<file path="src/rtl/piso_serializer_pkg.sv">
// Shared types for the parallel-in/serial-out transmitter and its bit counter.
package piso_pkg;

  typedef enum logic {IDLE, SHIFT} piso_state_t;

  localparam int unsigned PISO_DEFAULT_WIDTH = 8;

endpackage

</file>
<file path="src/rtl/piso_serializer_if.sv">
// Load handshake plus serial-side signals of the serializer, as one bundle.
interface piso_serializer_if #(
  parameter int unsigned WIDTH = 8
);

  logic             load_valid;
  logic [WIDTH-1:0] data_in;
  logic             load_ready;
  logic             hold;
  logic             ser_out;
  logic             ser_en;
  logic             last;
  logic             busy;

  modport master (
    output load_valid, data_in, hold,
    input  load_ready, ser_out, ser_en, last, busy
  );

  modport slave (
    input  load_valid, data_in, hold,
    output load_ready, ser_out, ser_en, last, busy
  );

endinterface

</file>
<file path="src/rtl/piso_serializer_bit_counter.sv">
// Mod-WIDTH bit counter with clear/increment/hold and a terminal flag at WIDTH-1.
module piso_bit_counter #(
  parameter int unsigned WIDTH = 8,
  parameter int unsigned CNT_W = (WIDTH > 1) ? $clog2(WIDTH) : 1
) (
  input  logic clk,
  input  logic rst,
  input  logic i_clr,
  input  logic i_inc,
  input  logic i_hold,
  output logic o_term
);

  localparam logic [CNT_W-1:0] LastCnt = CNT_W'(WIDTH - 1);

  logic [CNT_W-1:0] r_cnt;

  // Wraps only from the terminal value, so the count never exceeds WIDTH-1.
  always_ff @(posedge clk or posedge rst) begin
    if (rst) begin
      r_cnt <= '0;
    end else if (!i_hold) begin
      if (i_clr || (i_inc && (r_cnt == LastCnt))) begin
        r_cnt <= '0;
      end else if (i_inc) begin
        r_cnt <= r_cnt + CNT_W'(1);
      end
    end
  end

  assign o_term = (r_cnt == LastCnt);

endmodule

</file>
<file path="src/rtl/piso_serializer.sv">
// Parallel-in/serial-out transmitter: accepts a word on valid/ready and emits one
// strobed bit per non-held cycle, reloading back-to-back on the last bit.
module piso_serializer
  import piso_pkg::*;
#(
  parameter int unsigned WIDTH     = PISO_DEFAULT_WIDTH,
  parameter bit          LSB_FIRST = 1'b1
) (
  input logic               clk,
  input logic               rst,
  piso_serializer_if.slave  bus
);

  localparam int unsigned CNT_W = (WIDTH > 1) ? $clog2(WIDTH) : 1;

  piso_state_t      r_state;
  logic [WIDTH-1:0] r_shreg;
  logic [WIDTH-1:0] w_shifted;
  logic             w_busy;
  logic             w_term;
  logic             w_last;
  logic             w_ready;
  logic             w_accept;

  assign w_busy   = (r_state == SHIFT);
  assign w_last   = w_busy && w_term && !bus.hold;
  // Ready on the last bit lets the next word follow with no bubble.
  assign w_ready  = !w_busy || w_last;
  assign w_accept = bus.load_valid && w_ready;

  piso_bit_counter #(
    .WIDTH (WIDTH),
    .CNT_W (CNT_W)
  ) u_bit_counter (
    .clk    (clk),
    .rst    (rst),
    .i_clr  (!w_busy),
    .i_inc  (w_busy),
    .i_hold (w_busy && bus.hold),
    .o_term (w_term)
  );

  always_comb begin
    w_shifted = '0;
    if (LSB_FIRST) begin
      w_shifted = {1'b0, r_shreg[WIDTH-1:1]};
    end else begin
      w_shifted = {r_shreg[WIDTH-2:0], 1'b0};
    end
  end

  always_ff @(posedge clk or posedge rst) begin
    if (rst) begin
      r_state <= IDLE;
      r_shreg <= '0;
    end else begin
      case (r_state)
        IDLE: begin
          if (w_accept) begin
            r_shreg <= bus.data_in;
            r_state <= SHIFT;
          end
        end
        SHIFT: begin
          if (!bus.hold) begin
            if (!w_term) begin
              r_shreg <= w_shifted;
            end else if (w_accept) begin
              r_shreg <= bus.data_in;
            end else begin
              r_shreg <= '0;
              r_state <= IDLE;
            end
          end
        end
      endcase
    end
  end

  assign bus.load_ready = w_ready;
  assign bus.ser_out    = w_busy && (LSB_FIRST ? r_shreg[0] : r_shreg[WIDTH-1]);
  assign bus.ser_en     = w_busy && !bus.hold;
  assign bus.last       = w_last;
  assign bus.busy       = w_busy;

endmodule
</file>
<file path="src/flat_wrapper.sv">
// flat-port wrapper written by rule: the top's interface ports become plain ports
module piso_serializer_flat import piso_pkg::*;
#(
  parameter int unsigned WIDTH     = PISO_DEFAULT_WIDTH,
  parameter bit          LSB_FIRST = 1'b1
)
  (clk, rst, bus_load_valid, bus_data_in, bus_hold, bus_load_ready, bus_ser_out, bus_ser_en, bus_last, bus_busy);
  piso_serializer_if #(.WIDTH(WIDTH)) bus_i ();
  input logic clk;
  input logic rst;
  input wire logic [$bits(bus_i.load_valid)-1:0] bus_load_valid;
  input wire logic [$bits(bus_i.data_in)-1:0] bus_data_in;
  input wire logic [$bits(bus_i.hold)-1:0] bus_hold;
  output wire logic [$bits(bus_i.load_ready)-1:0] bus_load_ready;
  output wire logic [$bits(bus_i.ser_out)-1:0] bus_ser_out;
  output wire logic [$bits(bus_i.ser_en)-1:0] bus_ser_en;
  output wire logic [$bits(bus_i.last)-1:0] bus_last;
  output wire logic [$bits(bus_i.busy)-1:0] bus_busy;
  assign bus_i.load_valid = bus_load_valid;
  assign bus_i.data_in = bus_data_in;
  assign bus_i.hold = bus_hold;
  assign bus_load_ready = bus_i.load_ready;
  assign bus_ser_out = bus_i.ser_out;
  assign bus_ser_en = bus_i.ser_en;
  assign bus_last = bus_i.last;
  assign bus_busy = bus_i.busy;
  piso_serializer #(.WIDTH(WIDTH), .LSB_FIRST(LSB_FIRST)) u_core (.clk(clk), .rst(rst), .bus(bus_i));
endmodule
</file>
<file path="config.mk">
export PLATFORM = ihp-sg13g2
export DESIGN_NAME = piso_serializer_flat
export DESIGN_NICKNAME = d
export VERILOG_FILES = /design/src/rtl/piso_serializer_pkg.sv /design/src/rtl/piso_serializer_if.sv /design/src/rtl/piso_serializer_bit_counter.sv /design/src/rtl/piso_serializer.sv /design/src/flat_wrapper.sv
export SDC_FILE = /design/constraint.sdc
export NUM_CORES = 1
export LEC_CHECK = 0
export BUFFER_PORTS_ARGS = -buffer_cell sg13g2_buf_2
export CAP_MARGIN = 5
export CELL_PAD_IN_SITES_DETAIL_PLACEMENT = 0
export CELL_PAD_IN_SITES_GLOBAL_PLACEMENT = 1
export CORE_AREA = 25 25 88 91
export DETAILED_ROUTE_END_ITERATION = 7
export DIE_AREA = 0 0 113 116
export PLACE_DENSITY_LB_ADDON = 0.25
export SLEW_MARGIN = 30
export SYNTH_ARGS = -nofsm -noshare
export SYNTH_HDL_FRONTEND = slang
export SYNTH_HIERARCHICAL = 1
export SYNTH_SLANG_ARGS = --single-unit
</file>
<file path="constraint.sdc">
create_clock -name clk -period 1.45 [get_ports clk]
set_clock_uncertainty 0.1 [all_clocks]
set_input_delay 0.29 -clock clk [delete_from_list [all_inputs] [get_ports clk]]
set_output_delay 0.29 -clock clk [all_outputs]
set_load 0.1 [all_outputs]
</file>
==> results of run 1 <==
[worst max path at each step]
stage                                  startpoint                end  slack (ps)  cells after the start
global placement                         bus_hold  u_core/r_shreg[2]         280                      5
CTS                 u_core/u_bit_counter/r_cnt[0]     bus_load_ready         120                      4
detailed placement                       bus_hold  u_core/r_shreg[3]         260                      5
global route        u_core/u_bit_counter/r_cnt[0]     bus_load_ready          40                      4
finish              u_core/u_bit_counter/r_cnt[0]     bus_load_ready         120                      4
floorplan                         u_core/bus.busy           bus_last        -130                      2
[per-stage QoR]
stage	cells	area (µm²)	power (mW)	hold slack (ps)
3_3_place_gp	84	1315	1.003	188.3
5_1_grt	88	1350	1.171	179.0
3_5_place_dp	84	1315	1.004	194.3
6_report	88	1350	1.108	193.6
4_1_cts	88	1350	1.117	186.8
2_1_floorplan	66	1172	0.9361	175.2
[worst reg2reg max path: cells and delay by family (launching register included)]
kind	cells	stage delay (ps)
muxes	1	210
buffers and inverters	1	120
AOI/OAI and AO/OA	2	390
DFF	1	240
[state kept, by name (all words and copies together) (netlist names)]
signal / flops
u_core/u_bit_counter/r_cnt: 3
u_core/r_shreg: 8
u_core/bus.busy: 1
[power groups by stage]
stage | Sequential (mW) | Clock [mW] | Combinational (mW)
2_1_floorplan | 0.666 | 0 | 0.270
3_3_place_gp | 0.672 | 0 | 0.331
3_5_place_dp | 0.671 | 0 | 0.333
4_1_cts | 0.661 | 0.120 | 0.336
5_1_grt | 0.671 | 0.135 | 0.365
6_report | 0.660 | 0.117 | 0.332
[area by class of cell]
type | count | area (µm²) | share of cell area (%)
inverter | 6 | 32.66 | 2.419
sequential | 12 | 589.7 | 43.68
clock buffer | 4 | 34.47 | 2.554
timing repair buffer | 19 | 166.9 | 12.37
multi-input combinational | 47 | 526.2 | 38.98
[layer usage]
metal | track usage [%] | vias to the layer above | part of all wire [%]
Metal2 | 6.048 | 205 | 55
Metal1 | - | 276 | -
Metal4 | 0 | 0 | 0.047
Metal3 | 3.695 | 2 | 45
Metal5 | 0 | - | 0
[cell families (layout without fill, tap and decap cells)]
group	count (synthesis)	after routing	synth area share, %
AOI/OAI and AO/OA	17	17	16.43
buffers and inverters	7	29	4.069
DFF	12	12	50.70
muxes	7	7	10.95
and+or+nand+nor	23	23	17.84
[cell usage in the layout (no fill, tap or decap), types with 2 or more instances in the layout]
cell / count
a21o_1: 10
o21ai_1: 5
dfrbpq_1: 11
buf_1: 4
nand2_1: 4
mux2_1: 7
buf_2: 19
a21oi_1: 2
inv_1: 6
nor2_1: 2
nand3_1: 2
and2_1: 9
==> flow_summary.yaml, run 1 <==
pwr:
  power_switching_uw: 298.8
  power_per_standard_cell_area_nw_per_um2: 821.1
  max-vdd-ir-drop_uv: 7375
  comb_power_share_pct: 29.9
  cell_internal_pwr_uw: 809.4
  seq_power_share_pct: 59.5
  power.share.switching_pct: 26.96
  clockPowerShare_pct: 10.5
  power_leakage_nw: 171.6
synth:
  synthDominantAreaCellType: "dfrbpq_1"
  count_leader_synth: "dfrbpq_1"
  synthDominantCellAreaShare_pct: 50.70
  postSynthNetCount: 78
  yosysSeqAreaShare_pct: 50.70
  synth_common_cells: "dfrbpq_1, a21o_1, and2_1"
  synth_seq_cells: 12
  synthFlopType: "dfrbpq_1"
  post_synthesis_area_per_instance_um2: 17.57
  synth.distinct_cells: 16
  yosysWarnings: 5
  synth.top_cells.by_area: "dfrbpq_1, a21o_1, mux2_1"
  synth_area_um2: 1159
  syn_inst: 66
place:
  gp_congestion: 0.4944
  post-dp-hpwl_um: 1693
  pre_cts_ws_ps: 262.5
  portbufs: 16
final_layout:
  final_util_pct: 33.67
  antenna-diode-count: 0
  nFillCells: 271
  syn2layout_area_growth_pct: 16.43
  post_route_cells_drive_above_1_share_pct: 25.00
  finish.net_count: 101
clocking:
  htree_num_levels: 1
  post_cts.resized_instances: 0
  worstSkewPairLatency_ps: 170
  post_cts_hold_buffer_count: 0
  tritoncts: "done"
  total_clock_buffers_created_by_cts: 3
  clock-root-buffer: "buf_2"
  clkTransAtPathRegs_ps: 80
  cts.sinks: 12
  cts.path.max_buffers: 2
  cts_post_setup_buffers_inserted: 0
critical_path:
  ff2ff_setup_slack_ps: 300
  rr_endpoint: "u_core/r_shreg[0]"
  reg2regPathDepth: 4
  crit_arrival_ps: 940
  crit_fanout: 6
  r2r_start: "u_core/bus.busy"
  critPathRequiredTime_ps: 1060
  path_cells: "and3_1 > nand2b_1 > nand2_1 > buf_2"
  critical_path.max_stage_delay_ps: 240
  path_buf_inv: 1
  timing_worst_setup_path_type: "register to output port"
  cp_slowest_cell: "dfrbpq_1"
  crit_family: "simple AND/OR/NAND/NOR gates"
  worst_setup_path_end_kind: "output port"
  setup.worst_path.start_class: "register"
global_route:
  globalRoute.totalOverflow: 0
  grtUsageTotal_pct: 2.380
  first_global_vias: 510
  number_of_antenna_violations_at_the_first_check_in_global_routing: 0
  grt_first_pass_wirelength_um: 3427
  grt_start_max_net_pins: 9
detailed_routing:
  antenna_violating_nets_post_route: 0
  drt_iter0_drc: 32
  wl_um: 2122
  num_vias: 483
  vias_per_cell: 5.489
  routed-wl-metal3_um: 946
  route.metal4.wl_um: 1
  routed_wire_length_per_instance_um: 24.11
  drt-pass1-iter-count: 3
  route.layer.metal2.wl_um: 1174
  remaining_drc_errors: 0
sta:
  timing_worst_slew_pin_value_ps: 267.6
  hold_viol_final: 0
  finalSetupViolCount: 0
  setup_total_negative_slack_ps: 0
  fin_crit_ps: 1327
  final_max_slew_viol_count: 0
  slew-limit-headroom_pct: 89.33
  timing.fmax_mhz: 753.6
  post-route-period-util_pct: 91.52
  drv_fanout: 0
  timing.final.ws_setup_ps: 123.0
  rsz0062_at_grt: "false"
floorplan:
  rows: 17
  die_area_um2: 13110
  ios: 17
  fp.dieW_um: 113
  floorplan.core_area_um2: 4010
  die_h_um: 116
  tap-cell-count: 0
  floorplan.initialDensity_pct: 28.91
hold_path:
  min_delay_worst_endpoint: "u_core/r_shreg[3]"
  worstHoldPathType: "primary input to register"
  holdPathStages: 2
  hold_path_startpoint: "bus_data_in[3]"
job:
  max_cap_viol_count: 0
status:
  run_status: "finished clean"
Note: power is estimated with default switching activity, not from simulation.
==> run 2, diff against run 1 <==
CORE_AREA = 20 20 83 86   (was 25 25 88 91)
CTS_CLUSTER_SIZE = 6   (was unset)
DIE_AREA = 0 0 103 106   (was 0 0 113 116)
==> run 2 against run 1 <==
Against the previous run:
- highest routed layer is now Metal3
- non-clock buffer count is the same
- combinational power hardly changed
- wire length fell by 3.3%
- largest cell class unchanged
==> flow_summary.yaml, run 2 (synthesis results as in run 1) <==
detailed_routing:
  drt_iter0_drc: 13
  vias_per_cell: 5.375
  drt-pass1-iter-count: 4
  num_vias: 473
  remaining_drc_errors: 0
  antenna_violating_nets_post_route: 0
  routed.top_layer: "Metal3"
  wl_um: 2052
  route.metal4.wl_um: 0
  route.layer.metal2.wl_um: 1102
  routed_wire_length_per_instance_um: 23.32
  routed-wl-metal3_um: 950
sta:
  timing.fmax_mhz: 736.1
  post-route-period-util_pct: 93.69
  finalSetupViolCount: 0
  drv_fanout: 0
  fin_crit_ps: 1359
  rsz0062_at_grt: "false"
  hold_viol_final: 0
  timing_worst_slew_pin_value_ps: 246.8
  slew-limit-headroom_pct: 90.16
  final_max_slew_viol_count: 0
critical_path:
  critical_path.max_stage_delay_ps: 250
  critical_path_cell_count: 4
  worst_setup_path_end_kind: "output port"
  path_cells: "and3_1 > nand2b_1 > nand2_1 > buf_2"
  ff2ff_setup_slack_ps: 310
  cp_slowest_cell: "dfrbpq_1"
  critPathRequiredTime_ps: 1060
  reg2regPathDepth: 4
  timing_worst_setup_path_type: "register to output port"
  crit_fanout: 6
  path_buf_inv: 1
  r2r_start: "u_core/bus.busy"
  setup.worst_path.start_class: "register"
  rr_endpoint: "u_core/r_shreg[4]"
  crit_family: "simple AND/OR/NAND/NOR gates"
  crit_arrival_ps: 970
global_route:
  globalRoute.totalOverflow: 0
  grt_start_max_net_pins: 9
  number_of_antenna_violations_at_the_first_check_in_global_routing: 0
  first_global_vias: 534
  grt_first_pass_wirelength_um: 3326
  grtUsageTotal_pct: 2.851
pwr:
  power_per_standard_cell_area_nw_per_um2: 819.1
  clockPowerShare_pct: 10.6
  power_leakage_nw: 154.2
  power_switching_uw: 295.9
  totalPowerFinal_mw: 1.106
  cell_internal_pwr_uw: 809.7
  comb_power_share_pct: 29.9
  max-vdd-ir-drop_uv: 3593
  power.share.switching_pct: 26.76
  seq_power_share_pct: 59.6
final_layout:
  antenna-diode-count: 0
  post_route_cells_drive_above_1_share_pct: 25.00
  largest_register: "u_core/r_shreg"
  fin_area_um2: 1350
  layout.cells.most_common: "buf_2"
  area.sequential_um2: 589.7
  finish.net_count: 101
  multi_input_comb_area_um2: 526.2
  nFillCells: 263
  syn2layout_area_growth_pct: 16.43
  final_util_pct: 35.77
  mostFrequentLayoutCells: "buf_2, dfrbpq_1, a21o_1, and2_1, mux2_1"
  largest_reg_flops: 8
status:
  run_status: "finished clean"
clocking:
  worstSkewPairLatency_ps: 170
  total_clock_buffers_created_by_cts: 3
  clkTransAtPathRegs_ps: 70
  cts_post_setup_buffers_inserted: 0
  post_cts.resized_instances: 0
  tritoncts: "done"
  post_cts_hold_buffer_count: 0
  cts.path.max_buffers: 2
  htree_num_levels: 1
  cts.sinks: 12
  clock-root-buffer: "buf_2"
place:
  gp_congestion: 0.5104
  portbufs: 16
  dpl-instance-area_um2: 1315
  post-dp-hpwl_um: 1580
floorplan:
  floorplan.core_area_um2: 3774
  die_h_um: 106
  tap-cell-count: 0
  die_area_um2: 10920
  ios: 17
  fp.dieW_um: 103
  rows: 16
  floorplan.initialDensity_pct: 30.72
hold_path:
  holdPathStages: 3
  min_delay_worst_endpoint: "u_core/r_shreg[7]"
  hold_path_startpoint: "bus_data_in[7]"
  worstHoldPathType: "primary input to register"
job:
  max_cap_viol_count: 0
[run 2: cell counts in the layout (fill, tap and decap cells not counted)]
Identical to the previous run, type by type.
[run 2: per-stage QoR]
stage          setup slack [ps]  hold slack [ps]  TNS, ps  cells
5_1_grt                   13.55            178.5        0     88
2_1_floorplan            -127.1            175.2   -923.6     66
6_report                  91.49            175.4        0     88
4_1_cts                   80.55            165.1        0     88
3_5_place_dp              272.1            189.0        0     84
3_3_place_gp              274.2            187.5        0     84
[run 2: final cells by class]
class,instances,share of cell area [%]
clock buffers,4,2.554
inverters,6,2.419
multi-input cells,47,38.98
flip-flops and latches,12,43.68
repair buffers,19,12.37
[run 2: power groups by stage]
stage	registers (mW)	clock network, mW	logic (mW)
after floorplan	0.666	0	0.270
after global placement	0.670	0	0.328
final	0.659	0.117	0.330
after CTS	0.660	0.125	0.333
after detailed placement	0.671	0	0.330
after global routing	0.672	0.135	0.360
[run 2: tightest hold or removal path: stages]
cell	delay, ps
buf_2	60
nand2_1	30
o21ai_1	40
[run 2: per-layer routing]
layer	GRT usage, %	up-vias
Metal1	-	275
Metal2	7.310	198
Metal3	4.510	0
Metal4	0	0
Metal5	0	-
[run 2: worst max-delay path by stage]
stage,startpoint,endpoint,slack [ps]
floorplan,u_core/bus.busy,bus_last,-130
global placement,bus_hold,u_core/r_shreg[1],270
detailed placement,bus_hold,u_core/r_shreg[5],270
CTS,u_core/u_bit_counter/r_cnt[0],bus_load_ready,80
global route,u_core/u_bit_counter/r_cnt[0],bus_load_ready,10
finish,u_core/u_bit_counter/r_cnt[0],bus_load_ready,90
